This design was run with a modified .lib file in place of the original IHP SG13G2 PDK's. Gate delays, capacitances and power were changed (see the excerpt below), so these are not the results of the original IHP SG13G2. The PDK's .lef, .gds and wire RC files are unchanged.

$ cat src/rtl/uart_rx_ctrl.sv
// UART receive sequencer: start-bit qualification, mid-bit sampling, LSB-first assembly,
// stop-bit check and valid/ready delivery. Optional parity stage under macro RX_PARITY_EN.
module uart_rx_ctrl #(
    parameter int DATA_BITS  = 8,
    parameter int OVERSAMPLE = 16
) (
    input  logic                 CLK,
    input  logic                 RST,
    input  logic                 RXC,
    input  logic                 RXD,
    input  logic                 DATA_READY,
    output logic [DATA_BITS-1:0] DATA_OUT,
    output logic                 DATA_VALID,
    output logic                 FRAME_ERR,
    output logic                 OVERRUN,
    output logic                 BUSY
`ifdef RX_PARITY_EN
    ,
    input  logic                 PARITY_ODD,
    output logic                 PARITY_ERR
`endif
);

    localparam int CW = $clog2(OVERSAMPLE);
    localparam int BW = (DATA_BITS > 1) ? $clog2(DATA_BITS) : 1;
    localparam logic [CW-1:0] MID_TICK = CW'(OVERSAMPLE / 2 - 1);
    localparam logic [CW-1:0] END_TICK = CW'(OVERSAMPLE - 1);
    localparam logic [BW-1:0] LAST_BIT = BW'(DATA_BITS - 1);

    typedef enum logic [2:0] {
        WAIT_HIGH,
        IDLE,
        START,
        DATA,
        STOP
`ifdef RX_PARITY_EN
        ,
        PARITY
`endif
    } state_t;

    state_t               state_reg, state_next;
    logic [CW-1:0]        cnt_reg, cnt_next;
    logic [BW-1:0]        bidx_reg, bidx_next;
    logic [DATA_BITS-1:0] shift_reg, shift_next;
    // One-cycle flags raised on the stop-sample edge; outputs follow one CLK later.
    logic                 deliver_reg, deliver_next;
    logic                 frame_pend_reg, frame_pend_next;
    logic [DATA_BITS-1:0] data_out_reg;
    logic                 valid_reg;
    logic                 frame_err_reg;
    logic                 overrun_reg;
`ifdef RX_PARITY_EN
    logic                 par_bad_reg, par_bad_next;
    logic                 par_pend_reg, par_pend_next;
    logic                 parity_err_reg;
`endif

    // State register and frame datapath
    always_ff @(posedge CLK or posedge RST) begin
        if (RST) begin
            state_reg      <= WAIT_HIGH;
            cnt_reg        <= '0;
            bidx_reg       <= '0;
            shift_reg      <= '0;
            deliver_reg    <= 1'b0;
            frame_pend_reg <= 1'b0;
`ifdef RX_PARITY_EN
            par_bad_reg    <= 1'b0;
            par_pend_reg   <= 1'b0;
`endif
        end else begin
            state_reg      <= state_next;
            cnt_reg        <= cnt_next;
            bidx_reg       <= bidx_next;
            shift_reg      <= shift_next;
            deliver_reg    <= deliver_next;
            frame_pend_reg <= frame_pend_next;
`ifdef RX_PARITY_EN
            par_bad_reg    <= par_bad_next;
            par_pend_reg   <= par_pend_next;
`endif
        end
    end

    // Next-state logic
    always_comb begin
        state_next      = state_reg;
        cnt_next        = cnt_reg;
        bidx_next       = bidx_reg;
        shift_next      = shift_reg;
        deliver_next    = 1'b0;
        frame_pend_next = 1'b0;
`ifdef RX_PARITY_EN
        par_bad_next    = par_bad_reg;
        par_pend_next   = 1'b0;
`endif
        case (state_reg)
            WAIT_HIGH: begin
                if (RXC && RXD) begin
                    state_next = IDLE;
                end
            end
            IDLE: begin
                if (RXC && !RXD) begin
                    state_next = START;
                    cnt_next   = '0;
                end
            end
            START: begin
                if (RXC) begin
                    if (cnt_reg == MID_TICK) begin
                        if (RXD) begin
                            state_next = IDLE;
                        end else begin
                            state_next = DATA;
                            cnt_next   = '0;
                            bidx_next  = '0;
                        end
                    end else begin
                        cnt_next = cnt_reg + CW'(1);
                    end
                end
            end
            DATA: begin
                if (RXC) begin
                    if (cnt_reg == END_TICK) begin
                        shift_next[bidx_reg] = RXD;
                        cnt_next             = '0;
                        if (bidx_reg == LAST_BIT) begin
`ifdef RX_PARITY_EN
                            state_next = PARITY;
`else
                            state_next = STOP;
`endif
                        end else begin
                            bidx_next = bidx_reg + BW'(1);
                        end
                    end else begin
                        cnt_next = cnt_reg + CW'(1);
                    end
                end
            end
`ifdef RX_PARITY_EN
            PARITY: begin
                if (RXC) begin
                    if (cnt_reg == END_TICK) begin
                        // Expected bit is XOR of data (inverted for odd); bad when sample differs.
                        par_bad_next = RXD ^ (^shift_reg) ^ PARITY_ODD;
                        cnt_next     = '0;
                        state_next   = STOP;
                    end else begin
                        cnt_next = cnt_reg + CW'(1);
                    end
                end
            end
`endif
            STOP: begin
                if (RXC) begin
                    if (cnt_reg == END_TICK) begin
                        cnt_next = '0;
                        if (RXD) begin
                            state_next = IDLE;
`ifdef RX_PARITY_EN
                            if (par_bad_reg) begin
                                par_pend_next = 1'b1;
                            end else begin
                                deliver_next = 1'b1;
                            end
`else
                            deliver_next = 1'b1;
`endif
                        end else begin
                            // Framing error wins over parity; wait for the line to recover.
                            frame_pend_next = 1'b1;
                            state_next      = WAIT_HIGH;
                        end
                    end else begin
                        cnt_next = cnt_reg + CW'(1);
                    end
                end
            end
            default: begin
                state_next = WAIT_HIGH;
            end
        endcase
    end

    // Host-side handshake and status pulses
    always_ff @(posedge CLK or posedge RST) begin
        if (RST) begin
            data_out_reg  <= '0;
            valid_reg     <= 1'b0;
            frame_err_reg <= 1'b0;
            overrun_reg   <= 1'b0;
`ifdef RX_PARITY_EN
            parity_err_reg <= 1'b0;
`endif
        end else begin
            frame_err_reg <= frame_pend_reg;
            overrun_reg   <= deliver_reg && valid_reg && !DATA_READY;
`ifdef RX_PARITY_EN
            parity_err_reg <= par_pend_reg;
`endif
            if (deliver_reg && (!valid_reg || DATA_READY)) begin
                data_out_reg <= shift_reg;
                valid_reg    <= 1'b1;
            end else if (valid_reg && DATA_READY) begin
                valid_reg <= 1'b0;
            end
        end
    end

    // Output logic
    always_comb begin
        BUSY       = (state_reg != WAIT_HIGH) && (state_reg != IDLE);
        DATA_OUT   = data_out_reg;
        DATA_VALID = valid_reg;
        FRAME_ERR  = frame_err_reg;
        OVERRUN    = overrun_reg;
`ifdef RX_PARITY_EN
        PARITY_ERR = parity_err_reg;
`endif
    end

endmodule

$ cat config.mk
export PLATFORM = ihp-sg13g2
export DESIGN_NAME = uart_rx_ctrl
export DESIGN_NICKNAME = d
export VERILOG_FILES = /design/src/rtl/uart_rx_ctrl.sv
export SDC_FILE = /design/constraint.sdc
export NUM_CORES = 1
export LEC_CHECK = 0
export ABC_AREA = 1
export BUFFER_PORTS_ARGS = -buffer_cell sg13g2_buf_2
export CORE_MARGIN = 25
export CORE_UTILIZATION = 44
export CTS_BUF_LIST = sg13g2_buf_8
export DETAILED_ROUTE_END_ITERATION = 8
export LIB_FILES = /design/modified/sg13g2_stdcell_typ_1p20V_25C.lib
export PLACE_DENSITY = 0.64
export SKIP_LAST_GASP = 1
export SYNTH_ARGS = -nofsm -noshare
export SYNTH_HDL_FRONTEND = slang
export SYNTH_SLANG_ARGS = --single-unit
$ cat constraint.sdc
create_clock -name CLK -period 5.05 [get_ports CLK]
set_input_delay 1.01 -clock CLK [delete_from_list [all_inputs] [get_ports CLK]]
set_output_delay 1.01 -clock CLK [all_outputs]
set_load 0.01 [all_outputs]
$ cat ihp-sg13g2_excerpts/config.mk
# From ihp-sg13g2/config.mk (excerpt)
# The design's config.mk overrides what is set with ?=.
export DONT_USE_CELLS += \
sg13g2_lgcp_1 \
sg13g2_sighold \
sg13g2_slgcp_1 \
sg13g2_dfrbp_2
export IO_PLACER_V ?= Metal2
export IO_PLACER_H ?= Metal3
export MIN_ROUTING_LAYER    ?= Metal2
export MAX_ROUTING_LAYER    ?= Metal5
$ cat ihp-sg13g2_excerpts/tech.lef
# From ihp-sg13g2/lef/sg13g2_tech.lef (excerpt)
LAYER Metal1
  TYPE ROUTING ;
  DIRECTION HORIZONTAL ;
  PITCH 0.42 ;
  WIDTH 0.16 ;
END Metal1
LAYER Metal2
  TYPE ROUTING ;
  DIRECTION VERTICAL ;
  PITCH 0.48 ;
  WIDTH 0.20 ;
END Metal2
LAYER Metal3
  TYPE ROUTING ;
  DIRECTION HORIZONTAL ;
  PITCH 0.42 ;
  WIDTH 0.20 ;
END Metal3
LAYER Metal4
  TYPE ROUTING ;
  DIRECTION VERTICAL ;
  PITCH 0.48 ;
  WIDTH 0.20 ;
END Metal4
LAYER Metal5
  TYPE ROUTING ;
  DIRECTION HORIZONTAL ;
  PITCH 0.42 ;
  WIDTH 0.20 ;
END Metal5
# From ihp-sg13g2/lef/sg13g2_stdcell.lef (excerpt)
SITE CoreSite
  CLASS CORE ;
  SIZE 0.48 BY 3.78 ;
END CoreSite
$ cat ihp-sg13g2_excerpts/setRC.tcl
# From ihp-sg13g2/setRC.tcl (excerpt)
# kohm/um and pF/um, for estimates until the routed wires are extracted.
set_layer_rc -layer Metal2 -resistance 2.53519E-03 -capacitance 1.69121E-04
set_layer_rc -layer Metal3 -resistance 1.54329E-03 -capacitance 1.82832E-04
set_layer_rc -layer Metal4 -resistance 6.31424E-04 -capacitance 1.66454E-04
set_layer_rc -layer Metal5 -resistance 6.84051E-04 -capacitance 8.57431E-05
set_wire_rc -signal -resistance 2.07259E-03 -capacitance 1.73072E-04
set_wire_rc -clock -resistance 2.48603E-03 -capacitance 1.44812E-04
$ cat ihp-sg13g2_excerpts/modified/cells.lib
/* modified .lib (not the original values) */
/* An excerpt, not the whole library; the values are the modified ones that the flow read. It holds,
   for a selection of cell families, the type with the most instances after synthesis. It also
   covers part of the worst setup path after layout. Some of that path's arcs have their delay
   table, with only the index points near the path's slews and loads. Further tables are examples,
   with their first few index points only. Other cells, attributes and tables are omitted. */
/* /design/modified/sg13g2_stdcell_typ_1p20V_25C.lib (modified) */
library (sg13g2_stdcell_typ_1p20V_25C) {
  delay_model : table_lookup;
  capacitive_load_unit (1,pf);
  leakage_power_unit : "1pW";
  time_unit : "1ns";
  voltage_unit : "1V";
  nom_voltage : 1.2;
  power_lut_template (POWER_7x7ds1) {
    variable_1 : input_transition_time;
    variable_2 : total_output_net_capacitance;
  }
  lu_table_template (TIMING_DELAY_7x7ds1) {
    variable_1 : input_net_transition;
    variable_2 : total_output_net_capacitance;
  }
  power_lut_template (passive_POWER_7x1ds1) {
    variable_1 : input_transition_time;
  }
  cell (sg13g2_a21oi_1) {
    area : 9.072;
    cell_leakage_power : 341.141;
    pin (Y) {
      direction : "output";
      function : "!((A1*A2)+B1)";
      timing () {
        related_pin : "A1";
        timing_sense : negative_unate;
        timing_type : combinational;
        cell_rise (TIMING_DELAY_7x7ds1) {
          index_1 ("0.0186, 0.0966");
          index_2 ("0.001, 0.0234, 0.039");
          values ( \
            "0.0717726, 0.273416, 0.411166", \
            "0.111151, 0.323078, 0.461477" \
          );
        }
      }
    }
    pin (A1) {
      direction : "input";
      capacitance : 0.00268239;
    }
    pin (A2) {
      direction : "input";
      capacitance : 0.00271405;
    }
    pin (B1) {
      direction : "input";
      capacitance : 0.00256168;
    }
  }
  cell (sg13g2_and2_1) {
    area : 9.072;
    cell_leakage_power : 240.818;
    pin (X) {
      direction : "output";
      function : "(A*B)";
      timing () {
        related_pin : "A";
        timing_sense : positive_unate;
        timing_type : combinational;
        cell_rise (TIMING_DELAY_7x7ds1) {
          index_1 ("0.0186, 0.0966, 0.174");
          index_2 ("0.001, 0.0234, 0.039");
          values ( \
            "0.0702754, 0.143187, 0.189512", \
            "0.104396, 0.17834, 0.224584", \
            "0.126788, 0.201607, 0.248091" \
          );
        }
      }
    }
    pin (A) {
      direction : "input";
      capacitance : 0.00333075;
    }
    pin (B) {
      direction : "input";
      capacitance : 0.00332232;
    }
  }
  cell (sg13g2_buf_2) {
    area : 9.072;
    cell_leakage_power : 257.794;
    pin (X) {
      direction : "output";
      function : "A";
      timing () {
        related_pin : "A";
        timing_sense : positive_unate;
        timing_type : combinational;
        cell_rise (TIMING_DELAY_7x7ds1) {
          index_1 ("0.0186, 0.0966");
          index_2 ("0.001, 0.0468");
          values ( \
            "0.0644785, 0.145132", \
            "0.107535, 0.189431" \
          );
        }
      }
    }
    pin (A) {
      direction : "input";
      capacitance : 0.00251449;
    }
  }
  cell (sg13g2_dfrbpq_1) {
    area : 48.9888;
    cell_leakage_power : 1516.23;
    pin (Q) {
      direction : "output";
      function : "IQ";
      timing () {
        related_pin : "CLK";
        timing_sense : non_unate;
        timing_type : rising_edge;
        cell_rise (TIMING_DELAY_7x7ds1) {
          index_1 ("0.0186, 0.0966, 0.174");
          index_2 ("0.001, 0.0234, 0.039");
          values ( \
            "0.276672, 0.392154, 0.468823", \
            "0.343173, 0.459673, 0.536547", \
            "0.388607, 0.504892, 0.581748" \
          );
        }
      }
    }
    pin (CLK) {
      direction : "input";
      capacitance : 0.00276968;
      internal_power () {
        rise_power (passive_POWER_7x1ds1) {
          index_1 ("0.0186, 0.0966, 0.174");
          values ( \
            "0.0143608, 0.0138587, 0.013893" \
          );
        }
      }
    }
    pin (D) {
      direction : "input";
      capacitance : 0.00141962;
    }
    pin (RESET_B) {
      direction : "input";
      capacitance : 0.00508666;
    }
    ff (IQ,IQN) {
      clear : "RESET_B'";
      clocked_on : "CLK";
      next_state : "D";
    }
  }
  cell (sg13g2_inv_1) {
    area : 5.4432;
    cell_leakage_power : 97.0249;
    pin (Y) {
      direction : "output";
      function : "!(A)";
    }
    pin (A) {
      direction : "input";
      capacitance : 0.00341227;
    }
  }
  cell (sg13g2_inv_2) {
    area : 7.2576;
    pin (Y) {
      direction : "output";
      function : "!(A)";
      timing () {
        related_pin : "A";
        timing_sense : negative_unate;
        timing_type : combinational;
        cell_fall (TIMING_DELAY_7x7ds1) {
          index_1 ("0.0186, 0.0966");
          index_2 ("0.001, 0.0468, 0.078");
          values ( \
            "0.0278575, 0.115384, 0.170911", \
            "0.0550911, 0.188771, 0.249614" \
          );
        }
      }
    }
    pin (A) {
      direction : "input";
      capacitance : 0.00675311;
    }
  }
  cell (sg13g2_mux2_1) {
    area : 18.144;
    cell_leakage_power : 665.115;
    pin (X) {
      direction : "output";
      function : "(!S*A0)+(S*A1)";
      timing () {
        related_pin : "A0";
        timing_sense : positive_unate;
        timing_type : combinational;
        cell_rise (TIMING_DELAY_7x7ds1) {
          index_1 ("0.0186, 0.0966");
          index_2 ("0.001, 0.0234");
          values ( \
            "0.0855388, 0.162", \
            "0.12399, 0.200812" \
          );
        }
      }
    }
    pin (A0) {
      direction : "input";
      capacitance : 0.00339227;
    }
    pin (A1) {
      direction : "input";
      capacitance : 0.00351922;
    }
    pin (S) {
      direction : "input";
      capacitance : 0.00616138;
    }
  }
  cell (sg13g2_nand2_1) {
    area : 7.2576;
    cell_leakage_power : 125.931;
    pin (Y) {
      direction : "output";
      function : "!(A*B)";
    }
    pin (A) {
      direction : "input";
      capacitance : 0.00349198;
    }
    pin (B) {
      direction : "input";
      capacitance : 0.00360353;
    }
  }
  cell (sg13g2_nand2_2) {
    area : 10.8864;
    pin (Y) {
      direction : "output";
      function : "!(A*B)";
      timing () {
        related_pin : "A";
        timing_sense : negative_unate;
        timing_type : combinational;
        cell_fall (TIMING_DELAY_7x7ds1) {
          index_1 ("0.3294, 0.6408");
          index_2 ("0.001, 0.0468");
          values ( \
            "0.142747, 0.49072", \
            "0.185768, 0.648387" \
          );
        }
      }
    }
    pin (A) {
      direction : "input";
      capacitance : 0.00676586;
    }
    pin (B) {
      direction : "input";
      capacitance : 0.00691289;
    }
  }
  cell (sg13g2_nor2_1) {
    area : 7.2576;
    cell_leakage_power : 154.238;
    pin (Y) {
      direction : "output";
      function : "!(A+B)";
      timing () {
        related_pin : "A";
        timing_sense : negative_unate;
        timing_type : combinational;
        cell_fall (TIMING_DELAY_7x7ds1) {
          index_1 ("0.174, 0.3294, 0.6408");
          index_2 ("0.001, 0.0234, 0.039");
          values ( \
            "0.0838063, 0.199893, 0.254584", \
            "0.10923, 0.267183, 0.336827", \
            "0.143547, 0.366135, 0.460869" \
          );
        }
      }
      internal_power () {
        related_pin : "B";
        rise_power (POWER_7x7ds1) {
          index_1 ("0.0186, 0.0966, 0.174");
          index_2 ("0.001, 0.0234, 0.039");
          values ( \
            "0.00270526, 0.00321125, 0.00321429", \
            "0.00260423, 0.00290449, 0.00294751", \
            "0.00279085, 0.0028777, 0.00290076" \
          );
        }
      }
    }
    pin (A) {
      direction : "input";
      capacitance : 0.00304068;
    }
    pin (B) {
      direction : "input";
      capacitance : 0.00291906;
    }
  }
  cell (sg13g2_nor4_1) {
    area : 10.8864;
    pin (Y) {
      direction : "output";
      function : "!(A+B+C+D)";
      timing () {
        related_pin : "D";
        timing_sense : negative_unate;
        timing_type : combinational;
        cell_rise (TIMING_DELAY_7x7ds1) {
          index_1 ("0.3294, 0.6408");
          index_2 ("0.001, 0.0234");
          values ( \
            "0.179209, 0.568177", \
            "0.229294, 0.697744" \
          );
        }
      }
    }
    pin (A) {
      direction : "input";
      capacitance : 0.00298675;
    }
    pin (B) {
      direction : "input";
      capacitance : 0.003003;
    }
    pin (C) {
      direction : "input";
      capacitance : 0.00297233;
    }
    pin (D) {
      direction : "input";
      capacitance : 0.00283259;
    }
  }
  cell (sg13g2_nor4_2) {
    area : 21.7728;
    pin (Y) {
      direction : "output";
      function : "!(A+B+C+D)";
      timing () {
        related_pin : "C";
        timing_sense : negative_unate;
        timing_type : combinational;
        cell_rise (TIMING_DELAY_7x7ds1) {
          index_1 ("0.0186, 0.0966");
          index_2 ("0.001, 0.0468, 0.078");
          values ( \
            "0.115277, 0.461798, 0.694194", \
            "0.145108, 0.494713, 0.727813" \
          );
        }
      }
    }
    pin (A) {
      direction : "input";
      capacitance : 0.00575888;
    }
    pin (B) {
      direction : "input";
      capacitance : 0.00571716;
    }
    pin (C) {
      direction : "input";
      capacitance : 0.00567206;
    }
    pin (D) {
      direction : "input";
      capacitance : 0.00553397;
    }
  }
  cell (sg13g2_o21ai_1) {
    area : 9.072;
    cell_leakage_power : 172.23;
    pin (Y) {
      direction : "output";
      function : "!((A1+A2)*B1)";
      timing () {
        related_pin : "A1";
        timing_sense : negative_unate;
        timing_type : combinational;
        cell_rise (TIMING_DELAY_7x7ds1) {
          index_1 ("0.0186, 0.0966");
          index_2 ("0.001, 0.0234");
          values ( \
            "0.0715204, 0.239281", \
            "0.102023, 0.273954" \
          );
        }
      }
      internal_power () {
        related_pin : "B1";
        rise_power (POWER_7x7ds1) {
          index_1 ("0.0186, 0.0966");
          index_2 ("0.001, 0.0234, 0.039");
          values ( \
            "0.00262373, 0.00341938, 0.00340757", \
            "0.00238613, 0.00305371, 0.00311408" \
          );
        }
      }
    }
    pin (A1) {
      direction : "input";
      capacitance : 0.00407958;
    }
    pin (A2) {
      direction : "input";
      capacitance : 0.00404213;
    }
    pin (B1) {
      direction : "input";
      capacitance : 0.00388365;
    }
  }
  cell (sg13g2_or2_2) {
    area : 10.8864;
    cell_leakage_power : 319.426;
    pin (X) {
      direction : "output";
      function : "(A+B)";
      timing () {
        related_pin : "A";
        timing_sense : positive_unate;
        timing_type : combinational;
        cell_rise (TIMING_DELAY_7x7ds1) {
          index_1 ("0.0186, 0.0966");
          index_2 ("0.001, 0.0468, 0.078");
          values ( \
            "0.0905453, 0.187934, 0.247304", \
            "0.147046, 0.24548, 0.304826" \
          );
        }
      }
    }
    pin (A) {
      direction : "input";
      capacitance : 0.00304555;
    }
    pin (B) {
      direction : "input";
      capacitance : 0.0028317;
    }
  }
}
The following results are with the modified .lib, not the original.
# After elaboration in Yosys (flattened, before gate mapping)
# Index checks and enable logic that the tools add are counted.
# Widths: inputs -> output; s select.
totals:
  output_inout_bits: 12
  word_cells: 96
  in_bits: 5
  ff_bits: 31
classes:
  eq_ne: 21
  n_reduce_logical: 22
  addsub: 2
  mux: 39
  order_cmp: 2
ops:
  columns: ["operator", "count"]
  rows:
  - ["$mux 3", 15]
  - ["$mux 4", 6]
  - ["$ne 2x2->1 const B", 11]
  - ["$pmux 3 s5", 1]
  - ["$mux 1", 12]
  - ["$pmux 4 s3", 1]
  - ["$reduce_and 9->1", 1]
  - ["$bwmux 8", 1]
  - ["$logic_and 1x1->1", 8]
  - ["$reduce_and 7->1", 1]
  - ["$eq 3x2->1 const B", 2]
  - ["$eq 3x3->1 const B", 2]
  - ["$pmux 3 s2", 1]
  - ["$reduce_bool 3->1", 2]
  - ["$reduce_and 5->1", 1]
  - ["$add 4x1->4 const B", 1]
  - ["$eq 4x3->1 const B", 1]
  - ["$eq 4x4->1 const B", 1]
  - ["$lt 3x4->1 const B", 1]
  - ["$reduce_bool 2->1", 2]
  - ["$add 3x1->3 const B", 1]
  - ["$demux 1 s3", 1]
  - ["$eq 3x1->1 const B", 1]
  - ["$ge 3x1->1 const B", 1]
  - ["other kinds (9)", 11]

# Longest topological paths before layout
logic_depth:
  ltp_word: 5
  depth_mapped: 9
  ltp_nobuf: 9

# Worst setup path after synthesis
# OpenSTA, ideal clock, no wires.
synth_timing:
  kind: "input to register"
  from: "in RXC"
  to: "reg shift_reg[1]"
  path_buffers: 0
  t_required_ps: 4818
  path_stages: 5
  setup_ps: 232
  slack_ps: 2783
  arrival_ps: 2035
  cell_sequence: "inv_2 -> nor4_2 -> nand2_2 -> nor4_1 -> nor2_1"
synth_via:
  elab_chain_cells: 1
synth_lines:
  columns: ["item", "line", "source"]
  rows:
  - ["start: declaration", "9", "input logic RXC,"]
  - ["$reduce_and 3->1 (no line)", null, null]
  - ["end signal: assignment", "76", "shift_reg <= shift_next;"]
  - ["end: declaration", "45", "logic [DATA_BITS-1:0] shift_reg, shift_next;"]
# Every way passes these cells.
# A chain may end at the register's enable or synchronous reset.

# Worst setup path after layout
layout_timing:
  from: "in RXC"
  to: "reg shift_reg[3]"
# Same word-level chain as after synthesis.

# The excerpt's cells in the synthesized netlist
synth_cells_by_type:
  columns: ["cell_type", "count", "area_um2"]
  rows:
  - ["nor2_1", 42, 304.8]
  - ["dfrbpq_1", 31, 1518.7]
  - ["inv_1", 22, 119.8]
  - ["o21ai_1", 16, 145.2]
  - ["nand2_1", 12, 87.1]
  - ["mux2_1", 8, 145.2]
  - ["nor4_1", 7, 76.2]
  - ["a21oi_1", 4, 36.3]
  - ["nand2_2", 2, 21.8]
  - ["and2_1", 2, 18.1]
  - ["nor4_2", 1, 21.8]
  - ["or2_2", 1, 10.9]
  - ["buf_2", 1, 9.1]
  - ["inv_2", 1, 7.3]
  - ["types not in the excerpt (7)", 31, 286.7]
  - ["all cells", 181, 2808.7]

# Slew, load and delay along the final worst setup path
# Extracted parasitics: loads include the wires, and delays are computed at the effective capacitance, not at the whole load.
layout_path_start:
  kind: "input to register"
  port_arrival_ns: 1.0100
layout_arcs:
  columns: ["cell_type", "pins", "edge_in_out", "wire_delay_in_ns", "input_transition_ns", "output_load_pF", "cell_delay_ns", "t_out_ns"]
  rows:
  - ["buf_2", "A to X", "rise to rise", 0.0000, 0.0001, 0.0073, 0.0653, 1.0754]
  - ["inv_2", "A to Y", "rise to fall", 0.0000, 0.0295, 0.0327, 0.0965, 1.1719]
  - ["nor4_2", "C to Y", "fall to rise", 0.0003, 0.0914, 0.0353, 0.4049, 1.5771]
  - ["nand2_2", "A to Y", "rise to fall", 0.0005, 0.4388, 0.0323, 0.4228, 2.0004]
  - ["nor4_1", "D to Y", "fall to rise", 0.0001, 0.3316, 0.0071, 0.2858, 2.2863]
  - ["nor2_1", "A to Y", "rise to fall", 0.0001, 0.2648, 0.0023, 0.1067, 2.3931]
layout_path_end:
  arrival_ns: 2.3931
  t_required_ns: 5.0125
  slack_ns: 2.6194

The following results are with the modified .lib, not the original.
==> flow_summary.toml <==
[cts]
clockBufferDepth = 2
h-tree-depth = 3
ctsHoldBuffers = 0
clk_latency_ns = 0.19
postCtsSetupBuffers = 0
cts_buffers = 9
cts_root_buf = "buf_8"
clk_pin_slew_worst_paths_ns = 0.03
cts_tree = "done"
cts.repair.resized = 0
numClockSinks = 31

[hold_path]
hp-start = "frame_pend_reg"
min_to = "FRAME_ERR"
hold_depth = 0
hp-class = "register to register"

[worst_setup_path]
cp.required_ns = 5.01
cp_cell_sequence = "buf_2 -> inv_2 -> nor4_2 -> nand2_2 -> nor4_1 -> nor2_1"
critPathMaxFanout = 8
arrival_ns = 2.39
critical-path-max-stage-delay_ns = 0.42
timing.rr.start = "state_reg[0]"
crit_path_end_kind = "register"
worstSetupPathType = "primary input to register"
cp-start-kind = "primary input"
rr_worst_depth = 5
r2r_end = "shift_reg[3]"
cpMaxStageDelayCell = "nand2_2"
rrSetupSlack_ns = 2.98

[logic_synthesis]
ys.flop_type = "dfrbpq_1"
synth_top_area_share_pct = 54.1
synth.avg_cell_area_um2 = 15.5
synth.area.top_cells = "dfrbpq_1 (54%), nor2_1 (11%), nor3_1 (5.5%)"
synthCells = 181
syn_nets = 186
syn_area_mm2 = 0.00281
synth.distinct_cells = 21
synth.most_common_cell = "nor2_1"
yosysWarnings = 1
synth_area_leader_cell = "dfrbpq_1"
yosys-top-cells-count = "nor2_1 (42), dfrbpq_1 (31), inv_1 (22)"
ys_ff_latch = 31
yosysSeqAreaShare_pct = 54.1

[cells_and_area]
final_util_pct = 53.4
nets = 217
syn_to_final_growth_pct = 13.9
antenna_cells = 0
drive_gt1_share_pct = 15.6

[sta]
drv_fanout = 0
drv_slew = 0
fmax_ghz = 0.411
setup_viol = 0
fin_crit_ns = 2.43
worst_slew_pin_slew_ns = 0.840
fin_crit_sh_pct = 48.1
setup_tns_ns = 0
clock_skew_ns = 0.00175
hold_viol_final = 0
rsz0062_at_grt = "no"
max-slew-margin-rel_pct = 66.5

[pwr]
seqPwrFrac_pct = 50.4
powerDensity_mw_per_mm2 = 342
p_sw_uw = 234
combPwrFrac_pct = 22.2
clock_power_share_pct = 27.5
ir_worst_vdd_mv = 1.98
p_sw_share_pct = 21.4
power.internal_uw = 859
leakage_uw = 0.452

[global_routing]
grt_max_degree = 9
grt_pass1_vias = 1247
antenna_found_initial = 0
grt_overflow_total = 0
grt_pass1_wl_mm = 7.53
track_usage_pct = 3.96

[die]
dieArea_mm2 = 0.0169
core_area_mm2 = 0.00599
taps = 0
die_x_um = 130
initial_core_util_pct = 46.9
rows = 20
ios = 17
die_h_um = 130

[job]
cap_violations = 0

[placed_design]
gp_congestion = 0.467
hpwl_mm = 3.51
portBuffers = 16

[drt]
vias_per_cell = 5.83
wl_mm = 4.56
antenna_left = 0
wl_metal4_um = 15
wl_metal2_mm = 2.47
routedWlPerCell_um = 21.6
first_pass_iters = 4
metal3_length_mm = 2.08
first_iter_violations = 72
vias = 1231
drc = 0

[outcome]
status = "completed"
[worst max-delay path: cells and delay by family]
family / cells / cell delay [ns]
AND/OR/NAND/NOR: 4 / 1.22
buffers and inverters: 2 / 0.17
[cell type report]
| class | instances | area (um2) |
|---|---|---|
| Sequential cell | 31 | 1520 |
| Clock inverter | 1 | 5.44 |
| Fill cell | 341 | 2790 |
| Multi-Input combinational cell | 125 | 1150 |
| Inverter | 23 | 127 |
| Clock buffer | 9 | 212 |
| Timing Repair Buffer | 22 | 189 |
[through the flow]
stage	std cells	hold WS (ns)	setup WS [ns]	total power [uW]	instance area (um2)
2_1_floorplan	181	0.332	2.67	739	2810
3_3_place_gp	201	0.333	2.52	788	2980
3_5_place_dp	201	0.338	2.41	795	2980
4_1_cts	211	0.355	2.62	1100	3200
5_1_grt	211	0.361	2.40	1150	3200
6_report	211	0.350	2.62	1090	3200
[metal layers]
layer	GRT usage (%)	part of all wire (%)	vias up
Metal1	-	-	687
Metal2	10.0	54	540
Metal3	6.22	46	4
Metal4	0	0.33	0
Metal5	0	0	-
[power groups by stage]
stage                     logic [uW]  registers [uW]  clock network [uW]
after CTS                        243             550                 304
after floorplan                  190             549                   0
after detailed placement         240             555                   0
final                            242             551                 300
after global routing             276             555                 315
after global placement           235             553                   0
[layout by cell type, fill, tap and decap left out]
cell type,Yosys,final
a21oi_1,4,4
and2_1,2,2
buf_1,1,6
buf_2,1,16
buf_8,0,9
dfrbpq_1,31,31
inv_1,22,23
inv_2,1,1
mux2_1,8,8
nand2_1,12,12
nand2_2,2,2
nand3_1,4,4
nor2_1,42,42
nor2_2,2,2
nor2b_1,5,5
nor2b_2,1,1
nor3_1,17,17
nor4_1,7,7
nor4_2,1,1
o21ai_1,16,16
or2_1,1,1
or2_2,1,1
[worst max-delay path by stage]
stage,end,start,slack [ns]
after CTS,shift_reg[3],RXC,2.62
after floorplan,DATA_OUT[0],RST,2.67
after detailed placement,shift_reg[3],RXC,2.41
after global placement,shift_reg[1],RXC,2.52
final,shift_reg[3],RXC,2.62
after global routing,shift_reg[3],RXC,2.40
[cell families after synthesis]
logic type	Yosys count	synth area share (%)
muxes	8	5.17
buffers and inverters	25	5.10
AOI/OAI and AO/OA	20	6.46
DFF	31	54.1
and+or+nand+nor	97	29.2
(Power assumes the default switching activity.)
